$ cat src/rtl/fft_iter_scheduler.sv
// Address/strobe sequencer for an iterative in-place radix-2 FFT: walks L stages of
// N/2 butterflies, drains the butterfly pipeline between stages, replays addresses as write-backs.
module fft_iter_scheduler #(
  parameter int unsigned ADDR_WIDTH = 4,
  parameter int unsigned BF_LATENCY = 3
) (
  input  logic                  CLK,
  input  logic                  RST,
  input  logic                  EN,
  input  logic                  START,
  output logic                  o_BUSY,
  output logic                  o_DONE,
  output logic                  o_RD_EN,
  output logic [ADDR_WIDTH-1:0] o_RD_ADDR_A,
  output logic [ADDR_WIDTH-1:0] o_RD_ADDR_B,
  output logic [ADDR_WIDTH-2:0] o_TW_ADDR,
  output logic                  o_WR_EN,
  output logic [ADDR_WIDTH-1:0] o_WR_ADDR_A,
  output logic [ADDR_WIDTH-1:0] o_WR_ADDR_B,
  output logic [ADDR_WIDTH-1:0] o_STAGE
);

  localparam int unsigned L  = ADDR_WIDTH;
  localparam int unsigned JW = L - 1;
  localparam int unsigned SW = $clog2(L);
  localparam int unsigned DW = (BF_LATENCY > 1) ? $clog2(BF_LATENCY) : 1;

  localparam logic [JW-1:0] J_LAST = '1;
  localparam logic [SW-1:0] S_LAST = SW'(L - 1);
  localparam logic [DW-1:0] D_LAST = DW'(BF_LATENCY - 1);

  typedef enum logic [1:0] {IDLE, RUN, DRAIN, DONE} state_t;

  state_t        state;
  logic [SW-1:0] s;
  logic [JW-1:0] j;
  logic [DW-1:0] d;
  logic [L-1:0]  stage;

  logic [L-1:0]  dl_a [BF_LATENCY];
  logic [L-1:0]  dl_b [BF_LATENCY];
  logic          dl_v [BF_LATENCY];

  logic          rd_en;
  logic [L-1:0]  span;
  logic [L-1:0]  mask;
  logic [L-1:0]  addr_a;
  logic [L-1:0]  addr_b;
  logic [JW-1:0] tw;

  // Stage/butterfly sequencing; EN low freezes every register
  always_ff @(posedge CLK or posedge RST) begin
    if (RST) begin
      state <= IDLE;
      s     <= '0;
      j     <= '0;
      d     <= '0;
      stage <= L'(1);
    end else if (EN) begin
      case (state)
        IDLE: begin
          if (START) begin
            state <= RUN;
            s     <= '0;
            j     <= '0;
          end
        end
        RUN: begin
          if (j == J_LAST) begin
            state <= DRAIN;
            d     <= '0;
          end else begin
            j <= j + JW'(1);
          end
        end
        DRAIN: begin
          if (d == D_LAST) begin
            if (s == S_LAST) begin
              state <= DONE;
            end else begin
              state <= RUN;
              s     <= s + SW'(1);
              j     <= '0;
              stage <= {stage[L-2:0], stage[L-1]};
            end
          end else begin
            d <= d + DW'(1);
          end
        end
        DONE: begin
          state <= IDLE;
          stage <= {stage[L-2:0], stage[L-1]};
        end
        default: state <= IDLE;
      endcase
    end
  end

  // Insert a zero at bit s of j for leg A; leg B sets that bit
  always_comb begin
    span   = L'(1) << s;
    mask   = span - L'(1);
    addr_a = (((L'(j) >> s) << s) << 1) | (L'(j) & mask);
    addr_b = addr_a | span;
    tw     = (j & JW'(mask)) << (JW - s);
  end

  assign rd_en       = EN && (state == RUN);
  assign o_RD_EN     = rd_en;
  assign o_RD_ADDR_A = rd_en ? addr_a : '0;
  assign o_RD_ADDR_B = rd_en ? addr_b : '0;
  assign o_TW_ADDR   = rd_en ? tw : '0;
  assign o_BUSY      = (state == RUN) || (state == DRAIN);
  assign o_DONE      = (state == DONE);
  assign o_STAGE     = stage;

  // Write-back delay line; cleared on reset so in-flight butterflies never write
  always_ff @(posedge CLK or posedge RST) begin
    if (RST) begin
      for (int i = 0; i < int'(BF_LATENCY); i++) begin
        dl_v[i] <= 1'b0;
        dl_a[i] <= '0;
        dl_b[i] <= '0;
      end
    end else if (EN) begin
      dl_v[0] <= rd_en;
      dl_a[0] <= o_RD_ADDR_A;
      dl_b[0] <= o_RD_ADDR_B;
      for (int i = 1; i < int'(BF_LATENCY); i++) begin
        dl_v[i] <= dl_v[i-1];
        dl_a[i] <= dl_a[i-1];
        dl_b[i] <= dl_b[i-1];
      end
    end
  end

  assign o_WR_EN     = EN && dl_v[BF_LATENCY-1];
  assign o_WR_ADDR_A = o_WR_EN ? dl_a[BF_LATENCY-1] : '0;
  assign o_WR_ADDR_B = o_WR_EN ? dl_b[BF_LATENCY-1] : '0;

endmodule

$ cat config.mk
export PLATFORM = asap7
export DESIGN_NAME = fft_iter_scheduler
export DESIGN_NICKNAME = d
export VERILOG_FILES = /design/src/rtl/fft_iter_scheduler.sv
export SDC_FILE = /design/constraint.sdc
export NUM_CORES = 1
export LEC_CHECK = 0
export BUFFER_PORTS_ARGS = -buffer_cell BUFx2_ASAP7_75t_R
export CORE_MARGIN = 0.5
export CORE_UTILIZATION = 50
export CORNER = TC
export CTS_CLUSTER_DIAMETER = 20
export DETAILED_ROUTE_END_ITERATION = 12
export GPL_TIMING_DRIVEN = 0
export MAX_ROUTING_LAYER = M5
export PLACE_DENSITY = 0.71
export SLEW_MARGIN = 20
export SYNTH_ARGS = -nofsm -noshare
export SYNTH_HDL_FRONTEND = slang
export SYNTH_SLANG_ARGS = --single-unit
$ cat constraint.sdc
# times in ps, capacitances in fF
create_clock -name CLK -period 587 [get_ports CLK]
set_clock_uncertainty 15 [all_clocks]
set_input_delay 88.05 -clock CLK [delete_from_list [all_inputs] [get_ports CLK]]
set_output_delay 88.05 -clock CLK [all_outputs]
set_load 0.5 [all_outputs]
==> summary.txt, run 1 <==
Global routing
  • First-pass GRT wire length: 893 µm
  • GR Overflow Total: 0
  • Vias in the first global route: about 2000
  • Tot GR Track Use: 0.115
  • Largest net degree at the start of global routing: 24

STA
  • Slew headroom: 0.677
  • Final TNS setup: 0 ps
  • Setup Viol. Count Final: 0
  • Unrepaired setup endpoints after global routing: no
  • Hold Slack: 33.2 ps
  • Worst-Margin Slew: 104 ps
  • Max-slew violations: 0
  • Max Fclk: 2570 MHz
  • Fin crit period: 389 ps
  • Count of final hold-check violations: 0
  • Period utilization: 0.662

Route
  • Final wirelength: 527 µm
  • TritonRoute pass-1 iters: 2
  • DRC Markers: 0
  • WL per Instance: 1.49 µm
  • Number of DRC markers in iteration 0: 41
  • Via density: 6.10
  • Top Metal Used: M5
  • Vias post-DR: 2159
  • M2 wire length: 201 µm
  • Post-route ant nets: 0
  • M3 WL post-DR: 279 µm
  • M4 wire len: 27 µm

Yosys
  • Synth warn: 1
  • Post-synth top cells: DFFASRHQNx1 (40), INVx1 (32), OA21x2 (27)
  • Main synth FF type: DFFASRHQNx1
  • Post-Syn Instances: 219
  • Synth top area share: 0.476
  • Mapped Area: 31.9 µm²
  • Yosys cell types: 33
  • Seq cells post-synth: 40
  • Post-synthesis sequential area ratio: 0.476
  • Async SR Flop Fraction: 1.00
  • Top cell type by total area after synthesis: DFFASRHQNx1
  • Count leader, synth: DFFASRHQNx1
  • Mapped Avg Cell Area: 0.146 µm²
  • Synth area leaders: DFFASRHQNx1 (48%), OA21x2 (8.6%), NAND2x1 (5.5%)

Power and ir drop
  • Peak supply drop: 1.90 mV
  • Leakage: 26.3 nW
  • Pwr dens: 7190 nW/µm²
  • Pwr Total: 0.000275 W

CTS
  • Root buf cell: BUFx2
  • TritonCTS clock tree: done
  • Setup bufs post-CTS: 0
  • Num CTS Buffers: 5
  • CTS Hold Bufs: 0
  • # clock sinks: 40
  • Clock-pin slew on the worst setup and hold paths: 39 ps
  • Max Buffers Root-to-Sink: 2
  • Resize count post-CTS: 0
  • CTS H-Tree Depth: 2
  • Worst-Skew Late Latency: 54 ps

Die
  • Die Ht: 8.99 µm
  • Core area: slightly above 60 µm²
  • I/O pins: 31
  • Initial Util: 0.513
  • Die W: 8.99 µm
  • Cell Rows: 29
  • Die area: 80.7 µm²

Min path
  • Worst min-delay path class: input port to async pin

Cells and area
  • Fill cell count: 370
  • Nets: 300
  • Synth-to-Final Area Change: 19.9%
  • Antenna diode count: 0
  • Share of cells above drive strength 1: 0.351

Place
  • Input/output buffers: 30
  • Gp weighted congestion: between 0.5 and 0.6
  • Hpwl dp: 393 µm

Setup path
  • R2r setup slk: between 300 and 400 ps
  • CP Class: flip-flop to output pin
  • Crit path max fanout: 10
  • CP endpoint kind: output pin
  • Worst EP arrival: 286 ps
  • CP required: 484 ps
  • Element type at the critical path start: flip-flop

Flow run
  • Max capacitance violation total: 0

Status
  • Outcome: finished, final reports clean
==> critical path, cell delays in order, from the launching register on <==
cell         delay [ps]
DFFASRHQNx1          65
BUFx6f               26
INVx6                12
OR3x1                32
BUFx6f               27
OR3x1                38
INVx1                12
BUFx2                18
==> final cells by class <==
| type | count | area [µm²] | area share |
|---|---|---|---|
| flip-flops and latches | 40 | 15.2 | 0.397 |
| multi-input cells | 130 | 13.8 | 0.362 |
| repair buffers | 31 | 2.42 | 0.0633 |
| tie cells | 40 | 1.75 | 0.0458 |
| well taps | 58 | 1.69 | 0.0442 |
| inverters | 34 | 1.68 | 0.0439 |
| plain buffers | 14 | 1.18 | 0.0309 |
| clock buffers | 5 | 0.365 | 0.00953 |
| clock inverters | 2 | 0.146 | 0.00381 |
==> flip-flops by register name, summed over array words and instances, names as in the netlist <==
register	flops
d	2
dl_a	12
dl_b	12
dl_v	3
j	3
o_STAGE	4
s	2
state	2
==> report_power, final <==
part | internal (W) | leakage, nW | switching, W
clock | 0.0000102 | 0.495 | 0.0000268
sequential | 0.0000868 | 6.74 | 0.0000131
combinational | 0.0000609 | 19.0 | 0.0000770
==> placed cells by master, fill, tap and decap left out, types with 4 or more instances in the layout <==
master       count
AND4x1           4
AND3x1          11
AND2x2           6
NAND2x1         20
TIEHIx1         40
AOI21x1         11
OR3x1            6
NOR2x1           6
OA21x2          27
DFFASRHQNx1     40
AO21x1          13
BUFx2           46
INVx1           31
==> cell families (layout without fill, tap and decap cells) <==
group | Yosys count | count (layout) | share of synthesized area
AO/OA/AOI/OAI | 69 | 69 | 0.257
buffers and inverters | 48 | 86 | 0.0892
XOR/XNOR | 1 | 1 | 0.00503
flip-flops | 40 | 40 | 0.476
AND/OR/NAND/NOR | 60 | 60 | 0.172
other | 1 | 40 | 0.00137
==> worst paths after layout <==
| check | start | depth (start not counted) | to |
|---|---|---|---|
| max | state[1] | 7 | o_RD_ADDR_A[3] |
| min | RST | 2 | dl_a[3] |
| max reg2reg | s[1] | 5 | o_STAGE[0] |
| min reg2reg | dl_b[10] | 1 | dl_b[10] |
| max in group asynchronous | RST | 3 | j[1] |
| min in group CLK | dl_b[10] | 1 | dl_b[10] |
==> metrics by stage <==
stage / util / instances / setup WS [ps] / area (µm²)
2_1_floorplan: - / 258 / 268 / 33.6
5_1_grt: 0.615 / 354 / 184 / 38.2
3_3_place_gp: 0.603 / 346 / 219 / 37.5
4_1_cts: 0.615 / 354 / 194 / 38.2
6_report: 0.615 / 354 / 198 / 38.2
3_5_place_dp: 0.607 / 347 / 218 / 37.7
==> per-layer routing <==
| layer | vias to the layer above | GRT usage |
|---|---|---|
| M2 | 1214 | 0.189 |
| M7 | - | - |
| M4 | 23 | 0.0215 |
| M6 | 0 | - |
| M1 | 838 | - |
| M3 | 84 | 0.189 |
| M5 | 0 | 0.0302 |
Power figures use the tool's default switching activity.
==> run 2, diff against run 1 <==
--- a/config.mk
+++ b/config.mk
@@ -5,6 +5,7 @@
 export SDC_FILE = /design/constraint.sdc
 export NUM_CORES = 1
 export LEC_CHECK = 0
+export ABC_AREA = 1
 export BUFFER_PORTS_ARGS = -buffer_cell BUFx2_ASAP7_75t_R
 export CORE_MARGIN = 0.5
 export CORE_UTILIZATION = 50
==> constraint.sdc (replaced) <==
# times in ps, capacitances in fF
create_clock -name CLK -period 400 [get_ports CLK]
set_clock_uncertainty 15 [all_clocks]
set_input_delay 60 -clock CLK [delete_from_list [all_inputs] [get_ports CLK]]
set_output_delay 60 -clock CLK [all_outputs]
set_load 0.5 [all_outputs]
==> run 2 against run 1 <==
Clock-buffer cell count rose by 2. Setup slack got worse by 160 ps. Worst hold slack got worse by 20 ps. Critical path depth rose by 1. Cell count rose by 7.1%. Sequential power rose by 37%. Sequential cell count did not move. Routed wire length fell by 3.4%. Highest routed layer unchanged. Global-route usage fell by 1.3 points. Synthesized area rose by 6.9%. Register-to-register slack got worse by 200 ps.
==> summary.txt, run 2 <==
Status
  • Outcome: finished, final reports clean

CTS
  • Max Buffers Root-to-Sink: 2
  • TritonCTS clock tree: done
  • Setup bufs post-CTS: 0
  • Root buf cell: BUFx2
  • # clock sinks: 40
  • Num CTS Buffers: 5
  • Resize count post-CTS: 0
  • CTS Hold Bufs: 1
  • Worst-Skew Late Latency: 53 ps
  • CTS H-Tree Depth: 2
  • Clock-pin slew on the worst setup and hold paths: about 37 ps

Die
  • Cell Rows: 30
  • I/O pins: 31
  • Initial Util: 0.512
  • Core area: around 66 µm²
  • Die W: 9.26 µm
  • Die Ht: 9.26 µm
  • Die area: 85.7 µm²

Min path
  • Worst min-delay path class: input port to async pin

Setup path
  • R2r setup slk: 131 ps
  • CP endpoint kind: output pin
  • Element type at the critical path start: flip-flop
  • CP required: about 330 ps
  • Worst EP arrival: 283 ps
  • Reg2reg start: state[1]
  • Worst path cell trace: BUFx12f > INVx5 > AND3x4 > BUFx12f > INVx5 > AO21x1 > INVx1 > BUFx2
  • CP peak stage delay: 74 ps
  • Crit path max fanout: 9
  • Worst Setup SP: state[0]
  • CP Class: flip-flop to output pin
  • Crit path max-delay family: buffers and inverters
  • Slowest cell on crit path: DFFASRHQNx1
  • Crit path buf inv count: 6

Flow run
  • Max capacitance violation total: 0

STA
  • Setup Viol. Count Final: 0
  • Period utilization: 0.896
  • Unrepaired setup endpoints after global routing: no
  • Slew headroom: 0.787
  • Final TNS setup: 0 ps
  • Max Fclk: 2790 MHz
  • Max-slew violations: 0
  • Count of final hold-check violations: 0
  • Worst-Margin Slew: 68.0 ps
  • Fin crit period: 358 ps

Yosys
  • Main synth FF type: DFFASRHQNx1
  • Count leader, synth: DFFASRHQNx1
  • Seq cells post-synth: 40
  • Post-synth top cells: DFFASRHQNx1 (40), INVx1 (33), NOR2x1 (29)
  • Post-synthesis sequential area ratio: 0.445
  • Synth warn: 1
  • Yosys cell types: 28
  • Post-Syn Instances: ~240
  • Synth top area share: 0.445
  • Synth area leaders: DFFASRHQNx1 (45%), NOR2x1 (7.4%), AO21x1 (7.2%)
  • Mapped Area: about 34 µm²
  • Mapped Avg Cell Area: 0.143 µm²
  • Async SR Flop Fraction: 1.00
  • Top cell type by total area after synthesis: DFFASRHQNx1

Cells and area
  • Fin cells: 379
  • Share of cells above drive strength 1: 0.285
  • Commonest non-fill, non-tap cell in the layout: BUFx2
  • Antenna diode count: 0
  • Fill cell count: 399
  • Nets: ~320
  • Most frequent cells in the layout: BUFx2 (41), DFFASRHQNx1 (40), TIEHIx1 (40)
  • Synth-to-Final Area Change: 19.9%
  • Final core occ: 0.615

Place
  • Input/output buffers: 30
  • Cells after DPL: 370
  • Hpwl dp: a little over 400 µm
  • Gp weighted congestion: 0.525

Global routing
  • First-pass GRT wire length: 885 µm
  • GR Overflow Total: 0
  • Tot GR Track Use: 0.102
  • Largest net degree at the start of global routing: 16
  • Vias in the first global route: 1989

Power and ir drop
  • Peak supply drop: 2.01 mV
  • Leakage: 30.1 nW
  • Pwr dens: 10900 nW/µm²
  • Pwr Total: approximately 0.00044 W

Route
  • WL per Instance: 1.34 µm
  • Final wirelength: 509 µm
  • Number of DRC markers in iteration 0: 13
  • Post-route ant nets: 0
  • DRC Markers: 0
  • Vias post-DR: about 2100
  • Via density: 5.55
  • TritonRoute pass-1 iters: 2
[run 2: cell type report]
| class | count | area, µm² | area share |
|---|---|---|---|
| flip-flops and latches | 40 | 15.2 | 0.371 |
| multi-input cells | 145 | 15.1 | 0.370 |
| repair buffers | 33 | 2.61 | 0.0639 |
| inverters | 42 | 2.16 | 0.0528 |
| well taps | 60 | 1.75 | 0.0428 |
| tie cells | 40 | 1.75 | 0.0428 |
| plain buffers | 11 | 1.59 | 0.0389 |
| clock buffers | 7 | 0.642 | 0.0157 |
| clock inverters | 1 | 0.0729 | 0.00178 |
[run 2: path summary, 6_finish.rpt]
path                                   to  cells past startpoint
setup / recovery           o_RD_ADDR_B[1]                      8
hold / removal                    dl_a[3]                      3
setup reg to reg                     j[2]                      8
hold reg to reg                o_STAGE[2]                      1
max in group asynchronous      o_STAGE[0]                      5
min in group CLK               o_STAGE[2]                      1
[run 2: through the flow]
step                hold slack (ps)  instance area (µm²)  setup slack [ps]
CTS                            12.8                 40.9              38.8
global route                   12.1                 40.9              28.3
detailed placement             41.6                 40.1               105
finish                         13.1                 40.9              41.7
floorplan                      39.0                 35.8               133
global placement               41.0                 39.7               107
[run 2: worst min-delay path, delay by kind of cell]
| kind | cells | cell delay [ps] |
|---|---|---|
| buffers and inverters | 3 | 59 |
[run 2: routing by layer]
layer	share of wire	wire, µm	vias to the layer above	track usage
M7	0	0	-	-
M3	0.53	270	69	0.166
M4	0.047	24	23	0.0218
M1	-	-	854	-
M6	0	0	0	-
M5	0.031	16	0	0.0247
M2	0.39	197	1157	0.172
[run 2: power breakdown]
| part | switching [W] | internal (W) | total, W |
|---|---|---|---|
| clock | 0.0000385 | 0.0000267 | 0.0000652 |
| sequential | 0.0000174 | 0.000120 | 0.000137 |
| combinational | 0.000145 | 0.0000971 | 0.000242 |
| total | 0.000201 | 0.000244 | 0.000444 |
[run 2: kinds of logic (layout without fill, tap and decap cells)]
family                 count (synthesis)  count (layout)  synth area share
buffers and inverters                 53              94             0.110
AO/OA/AOI/OAI                         53              53             0.155
AND/OR/NAND/NOR                       91              91             0.284
XOR/XNOR                               1               1           0.00471
flip-flops                            40              40             0.445
other                                  1              40           0.00128
